===== src/rtl/sipo_deserializer.sv =====
// rtl/sipo_deserializer.sv - LSB-first serial-to-parallel receiver with one-entry valid/ready output buffer
module sipo_deserializer #(
  parameter int WIDTH = 4
) (
  input  logic             clk,
  input  logic             reset,
  input  logic             ser_in,
  input  logic             ser_valid,
  input  logic             start,
  output logic [WIDTH-1:0] data_out,
  output logic             data_valid,
  input  logic             data_ready,
  output logic             overrun,
  input  logic             clr_err
);

  localparam int CW = $clog2(WIDTH + 1);

  typedef enum logic {
    IDLE  = 1'b0,
    SHIFT = 1'b1
  } state_t;

  state_t           state, state_next;
  logic [CW-1:0]    cnt;
  logic [WIDTH-1:0] sr;
  logic [WIDTH-1:0] word;
  logic             restart;
  logic             advance;
  logic             complete;
  logic             pop;
  logic             load;
  logic             drop;

  assign word     = {ser_in, sr[WIDTH-1:1]};
  assign restart  = ser_valid & start;
  assign advance  = (state == SHIFT) & ser_valid & ~start;
  assign complete = advance & (cnt == CW'(WIDTH - 1));
  assign pop      = data_valid & data_ready;
  // A word may only land when the buffer is empty or is being drained this same edge.
  assign load     = complete & (~data_valid | data_ready);
  assign drop     = complete & data_valid & ~data_ready;

  always_ff @(posedge clk or negedge reset) begin
    if (!reset) state <= IDLE;
    else        state <= state_next;
  end

  always_comb begin
    state_next = state;
    case (state)
      IDLE: begin
        if (restart) state_next = SHIFT;
      end
      SHIFT: begin
        if (restart)       state_next = SHIFT;
        else if (complete) state_next = IDLE;
      end
      default: state_next = IDLE;
    endcase
  end

  // Bit 0 enters at the MSB so that WIDTH-1 further shifts walk it down to bit 0.
  always_ff @(posedge clk or negedge reset) begin
    if (!reset) begin
      sr  <= '0;
      cnt <= '0;
    end else if (restart) begin
      sr  <= {ser_in, {(WIDTH-1){1'b0}}};
      cnt <= CW'(1);
    end else if (advance) begin
      sr  <= word;
      cnt <= complete ? '0 : cnt + CW'(1);
    end
  end

  always_ff @(posedge clk or negedge reset) begin
    if (!reset) begin
      data_out   <= '0;
      data_valid <= 1'b0;
      overrun    <= 1'b0;
    end else begin
      if (load) begin
        data_out   <= word;
        data_valid <= 1'b1;
      end else if (pop) begin
        data_valid <= 1'b0;
      end
      if (drop)         overrun <= 1'b1;
      else if (clr_err) overrun <= 1'b0;
    end
  end

endmodule


===== config.mk =====
export PLATFORM = asap7
export DESIGN_NAME = sipo_deserializer
export DESIGN_NICKNAME = d
export VERILOG_FILES = /design/src/rtl/sipo_deserializer.sv
export SDC_FILE = /design/constraint.sdc
export NUM_CORES = 1
export LEC_CHECK = 0
export BUFFER_PORTS_ARGS = -buffer_cell BUFx2_ASAP7_75t_R
export CAP_MARGIN = 20
export CORE_UTILIZATION = 50
export CORNER = TC
export CTS_BUF_LIST = BUFx4_ASAP7_75t_R
export CTS_CLUSTER_SIZE = 30
export DETAILED_ROUTE_END_ITERATION = 8
export GPL_TIMING_DRIVEN = 1
export MAX_ROUTING_LAYER = M5
export PLACE_DENSITY = 0.74
export SYNTH_ARGS = -nofsm -noshare
export SYNTH_HDL_FRONTEND = slang
export SYNTH_SLANG_ARGS = --single-unit
export TNS_END_PERCENT = 30

===== constraint.sdc =====
# times in ps, capacitances in fF
create_clock -name clk -period 270 [get_ports clk]
set_input_delay 40.5 -clock clk [delete_from_list [all_inputs] [get_ports clk]]
set_output_delay 40.5 -clock clk [all_outputs]
set_load 2 [all_outputs]

* Yosys cells after proc, flatten, opt, wreduce, memory -nomap -nowiden
Cells that the tools add are included.
** Word-level totals
- Register bits after elaboration :: 14
- Output and inout bits :: 6
- Word-level logic and storage cells :: 37
** Operators by class
- $add $sub $neg :: 1
- Equal/unequal tests :: 1
- Mux-type cells :: 13
- Bitwise logic cells :: 13
- Reduce and logical (&&, ||, !) cells :: 3
** Operators with widths (number)
- 3-bit 2-to-1 mux :: 3
- 1-bit AND :: 8
- 4-bit 2-to-1 mux :: 2
- 1-bit 2-to-1 mux :: 7
- 2-bit nonzero test :: 3
- 1-bit inverter :: 4
- 3-bit by 1-bit adder with 3-bit output (second input constant) :: 1
- 3-bit by 2-bit == test with 1-bit output (second input constant) :: 1
- 1-bit one-hot mux with 2 select lines :: 1
- 1-bit OR :: 1

* Depth between registers and ports, before layout
Gate-level depths: netlist of the first run.
- Word-level depth :: 6
- Depth in mapped cells :: 5
- Mapped depth without buffers :: 4

* Least setup slack after synthesis of the first run
No wires, ideal clock.
- Kind :: register -> register
- From :: register state
- To :: register data_out[3]
- Arrival time :: 213.8 ps
- Data required time :: 251.2 ps
- Path slack :: 37.5 ps
- Cell stages (with the launch flop) :: 6
- Path buffers :: 1
- Period minus slack after synthesis :: 232.5 ps
- Cell sequence :: DFFASRHQNx1 OR3x1 OR5x1 BUFx6f NAND2x1 OA21x2
** Between the ends
- Cells in the longest elaborated chain, start to end :: 4
** Ends and longest elaborated chain
- start, declared :: RTL line 24 : state_t state, state_next;
- start signal, assigned :: RTL line 46 : else state <= state_next;
- 1-bit AND (2 in a row) :: RTL line 37 : assign advance = (state == SHIFT) & ser_valid & ~start;
- 1-bit AND :: RTL line 38 : assign complete = advance & (cnt == CW'(WIDTH - 1));
- 1-bit AND :: RTL line 41 : assign load = complete & (~data_valid | data_ready);
- end signal, assigned :: RTL line 84 : data_out <= word;
- end, declared :: RTL line 10 : output logic [WIDTH-1:0] data_out,
Every way passes these cells.
A chain may end at the register's enable or synchronous reset.

* Worst setup path in the final report of the first run
- From :: register cnt[1]
- To :: register data_out[3]
** Between the ends
- Cells in the longest elaborated chain, start to end :: 3
** Ends and longest elaborated chain
- start, declared :: RTL line 25 : logic [CW-1:0] cnt;
- start signal, assigned :: RTL line 73 : cnt <= complete ? '0 : cnt + CW'(1);
- 3-bit by 2-bit == test with 1-bit output :: RTL line 38
- 1-bit AND :: RTL line 38
- 1-bit AND :: RTL line 41
Every way passes these cells.

==> impl_metrics.yaml, run 1 <==
global_routing:
  gr-usage-all-layers_pct: 6.09
  grt_max_degree: 14
  grt_pass1_vias: 526
  gr-total-overflow: 0
  grt_pass1_wl_um: 208
floorplanning:
  fp.dieH_um: 6.19
  core_um2: 16.8
  ios: 13
  rows: 15
  die_w_um: 6.19
  start_util_pct: 52.0
  die_area_um2: 38.3
logic_synthesis:
  syn_avg_cell_area_um2: 0.146
  yosysTopAreaCellShare_pct: 56.2
  netlist_instances: 60
  synthesis.area_um2: 8.76
  synth_area_leader_cell: "DFFASRHQNx1"
  ys_warn_count: 1
  yosysSeqAreaShare_pct: 56.2
  postSynthRegisterBits: 13
  synthTopCellsByArea: "DFFASRHQNx1 56%, INVx1 7.5%, OA21x2 7.0%"
  synth.distinct_cells: 17
setup_path:
  cp_max_fo: 8
  cp-end-kind: "register"
  cp.required_ps: 302
  start_kind: "register"
  crit_type: "register to register"
  worst_ep_arrival_time_ps: 279
route:
  drcViolationCount: 0
  wl_m4_um: 12
  vias: 579
  wl_m3_um: 60
  wl_per_cell_um: 1.09
  dr.pass1.iters: 2
  postRouteWirelength_um: 130
  vias_per_cell: 4.87
  ant_nets: 0
  wl_m2_um: 50
  drt_iter0_markers: 1
timing:
  maxSlewViolCount: 0
  worst_pin_slew_ps: 66.8
  fmax_ghz: 4.04
  finalClockSkew_ps: 2.22
  rsz0062_at_grt: "false"
  fin_crit_sh_pct: 91.6
  final-hold-violation-count: 0
  relSlewSlack_pct: 79.1
  setup_viol_count_final: 0
  fin_crit_ps: 247
  setup_tns_ps: 0
cts:
  cts_buffer_depth: 2
  postCtsSetupBuffers: 0
  clk_latency_ps: 49
  numCtsBuffers: 3
  clockRootBuffer: "BUFx4"
  cts-htree-levels: 1
  cts.sinks: 13
  clk_pin_slew_worst_paths_ps: 17
  cts_tree: "done"
place:
  dp.cells: 114
  place_congestion: 0.506
  place_hpwl_um: 107
  io_buffers: 12
min_path:
  hold_path.class: "primary input to async pin"
finish:
  num-fill-cells: 83
  final_nets: 97
  seq_area_um2: 4.93
  final_cell_count_no_fill: 119
  diodes: 0
  syn_to_final_growth_pct: 30.3
  multi_input_area_um2: 2.99
  drive_gt1_share_pct: 30.3
power_and_ir_drop:
  p_per_area_nw_per_um2: 16800
  ir_drop_uv: 4420
  p_leak_nw: 6.81
status:
  outcome: "finished clean"
flow_run:
  drv_cap: 0
==> sequential cells by signal (all words and copies together), names as in the netlist <==
signal      cells
state           1
data_out        4
data_valid      1
sr              3
overrun         1
cnt             3
==> metal layers <==
| layer | track usage, % | vias to the layer above | share of wire, % |
|---|---|---|---|
| M2 | 9.79 | 308 | 38 |
| M5 | 3.00 | 0 | 4.6 |
| M6 | - | 0 | 0 |
| M1 | - | 233 | - |
| M4 | 1.99 | 10 | 9.2 |
| M7 | - | - | 0 |
| M3 | 8.47 | 28 | 46 |
==> critical path, stage by stage (launching register included) <==
cell         delay [ps]
DFFASRHQNx1          73
OR3x1                37
OR5x1                74
NAND2x1              21
OA21x2               24
==> where the power goes <==
| group | internal (mW) | leakage [nW] | switching (mW) |
|---|---|---|---|
| Sequential | 0.0715 | 2.21 | 0.0136 |
| Clock | 0.0209 | 0.409 | 0.0183 |
| Combinational | 0.0357 | 4.19 | 0.0323 |
==> cells in the mapped netlist <==
library cell / instances
AND2x2: 2
AND3x1: 1
AND5x1: 1
AO21x1: 3
AO22x1: 1
AOI21x1: 2
BUFx6f: 1
DFFASRHQNx1: 13
INVx1: 15
NAND2x1: 4
NOR2x1: 4
OA21x2: 6
OAI22x1: 2
OR2x2: 1
OR3x1: 2
OR5x1: 1
TIEHIx1: 1
==> final cells by class <==
class / count / area share (%)
Inverter: 15 / 5.75
Tap cell: 30 / 7.66
Multi-Input combinational cell: 30 / 26.2
Sequential cell: 13 / 43.2
Timing Repair Buffer: 14 / 9.07
Clock buffer: 3 / 2.68
Tie cell: 13 / 4.98
Clock inverter: 1 / 0.511
==> repair_timing <==
item / CTS / global route
hold endpoints to repair: 13 / 0
gates resized for setup: 0 / 0
hold buffers: 1 / 0
==> cell families after synthesis <==
family	after synthesis	share of synthesized area, %
AND/OR/NAND/NOR	16	16.6
buffers and inverters	16	9.15
AO/OA/AOI/OAI	14	17.5
flip-flops	13	56.2
other	1	0.499
==> final timing paths <==
check                      startpoint     endpoint  cells after the start  slack, ps
setup reg to reg               cnt[1]  data_out[3]                      4         23
min in group clk               ser_in  data_out[3]                      2         16
setup / recovery               cnt[1]  data_out[3]                      4         23
max in group asynchronous       reset        state                      2        246
hold reg to reg                 sr[3]        sr[2]                      1         56
hold / removal                  reset  data_out[0]                      2          7
==> cell usage in the layout (no fill, tap or decap) <==
cell,instances
NOR2x1,4
OA21x2,6
NAND2x1,4
AND2x2,2
OR2x2,1
AO22x1,1
AND5x1,1
OR5x1,1
INVx1,15
AOI21x1,2
INVx2,1
OAI22x1,2
BUFx3,1
BUFx4,3
OR3x1,2
DFFASRHQNx1,13
AO21x1,3
TIEHIx1,13
AND3x1,1
BUFx2,13
==> through the flow <==
| stage | setup slack (ps) | cell area (um^2) | hold slack, ps | power (mW) | utilization (%) |
|---|---|---|---|---|---|
| final | 22.7 | 11.4 | 7.16 | 0.192 | 67.8 |
| after global routing | 16.8 | 11.4 | 7.73 | 0.199 | 67.8 |
| after CTS | 23.5 | 11.4 | 7.29 | 0.194 | 67.8 |
| after detailed placement | 26.7 | 11.0 | 46.8 | 0.154 | 65.2 |
| after global placement | 30.8 | 11.0 | 46.9 | 0.153 | 65.2 |
| after floorplan | 37.5 | 9.29 | 19.3 | 0.135 | - |
Note: power is estimated with default switching activity, not from simulation.
==> run 2, diff against run 1 <==
ABC_AREA = 1   (was unset)
PLACE_DENSITY = 0.73   (was 0.74)
==> run 2 against run 1 <==
Effect of this change: sequential power grew 2%; largest cell class unchanged; critical path depth up 1; register-to-register slack improved by 48 ps; sequential share of layout area is 5.7 points lower; synthesized cell count is 3.3% higher; design area increased by 15%; area after synthesis increased by 17%; via count is 1.6% higher; largest power group is now combinational logic; worst hold slack improved by 0.58 ps; total power increased by 13%; worst setup slack gained 48 ps; routed wire length increased by 12%.
==> impl_metrics.yaml, run 2 <==
logic_synthesis:
  ys_warn_count: 1
  synth.distinct_cells: 19
  synthSimpleGateAreaFrac_pct: 27.1
  synth-compound-area-share_pct: 14.8
  netlist_instances: 62
  synth_async_sr_flop_share_pct: 100
  synthesis.area_um2: 10.3
  synth_common_cells: "13 x DFFASRHQNx1, 11 x INVx1, 5 x NAND2x1, 5 x NAND2x2, 5 x NAND3x1"
  synth_fa_ha_area_share_pct: 0
  yosysTopAreaCellShare_pct: 47.9
  syn_avg_cell_area_um2: 0.166
  yosysSeqAreaShare_pct: 47.9
  synth_comb_area_leader: "simple AND/OR/NAND/NOR gates"
  synthTopCellsByArea: "DFFASRHQNx1 48%, NAND3x1 7.8%, NAND2x2 7.1%"
  yosysMostFrequentCell: "DFFASRHQNx1"
  synth-main-ff-cell: "DFFASRHQNx1"
  synth_xor_area_share_pct: 3.12
  synth_area_leader_cell: "DFFASRHQNx1"
  postSynthRegisterBits: 13
timing:
  finalClockSkew_ps: 1.75
  setup_viol_count_final: 0
  relSlewSlack_pct: 81.0
  fmax_ghz: 5.02
  rsz0062_at_grt: "false"
  final-hold-violation-count: 0
  hold_ws_ps: 7.74
  setup_tns_ps: 0
  maxSlewViolCount: 0
  fin_crit_ps: 199
  setup_slack_ps: 70.9
  fin_crit_sh_pct: 73.7
  worst_pin_slew_ps: 60.8
global_routing:
  grt_pass1_vias: 653
  grt_pass1_wl_um: 264
  gr-usage-all-layers_pct: 6.46
  grt_max_degree: 14
  gr-total-overflow: 0
cts:
  cts_buffer_depth: 2
  cts_tree: "done"
  holdBufCountCts: 2
  cts.sinks: 13
  clk_latency_ps: 48
  clockRootBuffer: "BUFx4"
  numCtsBuffers: 3
  clk_pin_slew_worst_paths_ps: 17
  ctsResizeCount: 0
  cts-htree-levels: 1
  postCtsSetupBuffers: 0
finish:
  syn_to_final_growth_pct: 28.1
  final_cell_count_no_fill: 124
  final_util_pct: 68.0
  final_common_cell: "BUFx2"
  top_register: "data_out"
  num-fill-cells: 108
  layout_common_cells: "14 x BUFx2, 13 x DFFASRHQNx1, 13 x TIEHIx1, 11 x INVx1"
  drive_gt1_share_pct: 37.0
  largest_reg_flops: 4
  diodes: 0
  fin_area_um2: 13.2
  reg_top3: "data_out (4), cnt (3), sr (3)"
  final_nets: 100
setup_path:
  cp.required_ps: 301
  max_stage_delay_ps: 74
  start_kind: "register"
  worst_ep_arrival_time_ps: 230
  cpLargestDelayFamily: "simple AND/OR/NAND/NOR gates"
  crit_type: "register to register"
  cp_max_fo: 6
  path_cells: "NOR2x2, AND2x2, NAND2x2, OAI21x1, NAND2x2"
  worstPathBufferInverterCount: 0
  slowest_stage: "DFFASRHQNx1"
  crit_top_cell: "NAND2x2"
  cp-end-kind: "register"
flow_run:
  drv_cap: 0
route:
  vias_per_cell: 4.74
  dr.pass1.iters: 3
  postRouteWirelength_um: 145
  drcViolationCount: 0
  drt_iter0_markers: 6
  wl_per_cell_um: 1.17
  ant_nets: 0
  vias: 588
place:
  place_congestion: 0.519
  dp.cells: 118
  place_ws_ps: 70.0
  placed_cell_area_um2: 12.6
  io_buffers: 12
  place_hpwl_um: 122
floorplanning:
  start_util_pct: 53.1
  fp.dieH_um: 6.53
  die_w_um: 6.53
  die_area_um2: 42.7
  core_um2: 19.4
  ios: 13
  rows: 16
power_and_ir_drop:
  p_leak_nw: 7.79
  ir_drop_uv: 4710
  p_per_area_nw_per_um2: 16600
  total_power_mw: 0.218
min_path:
  hold_path.class: "primary input to async pin"
status:
  outcome: "finished clean"
run 2: final timing paths:
| kind | depth (start not counted) | to | slack, ps | startpoint |
|---|---|---|---|---|
| max in group asynchronous | 2 | cnt[0] | 246 | reset |
| min in group clk | 3 | overrun | 16 | clr_err |
| worst min register to register | 1 | overrun | 58 | overrun |
| worst min-delay path | 2 | cnt[2] | 8 | reset |
| worst max register to register | 5 | data_out[3] | 71 | cnt[0] |
| worst max-delay path | 5 | data_out[3] | 71 | cnt[0] |
run 2: logic make-up (layout without fill, tap and decap cells):
group,after synthesis,count (layout)
AO/OA/AOI/OAI,12,12
other,1,13
buffers and inverters,14,32
AND/OR/NAND/NOR,20,20
XOR/XNOR,2,2
flip-flops,13,13
run 2: layer usage:
metal  routed length [um]  global-route usage [%]  vias to the layer above
M6                      0                       -                        0
M1                      -                       -                      240
M3                     73                    9.20                       19
M4                      6                    2.10                       13
M7                      0                       -                        -
M2                     55                    10.3                      316
M5                      9                    2.87                        0
run 2: area by class of cell:
| type | count | area, um^2 | area share, % |
|---|---|---|---|
| clock buffers | 4 | 0.408 | 3.10 |
| inverters | 14 | 0.685 | 5.20 |
| multi-input cells | 34 | 4.62 | 35.1 |
| flip-flops and latches | 13 | 4.93 | 37.4 |
| well taps | 32 | 0.933 | 7.09 |
| tie cells | 13 | 0.569 | 4.32 |
| repair buffers | 14 | 1.02 | 7.75 |
run 2: power by group:
group          leakage [nW]  switching (mW)  total, mW  internal (mW)
sequential             2.12          0.0153     0.0866         0.0713
clock                 0.477          0.0179     0.0444         0.0265
combinational          5.19          0.0486     0.0870         0.0385
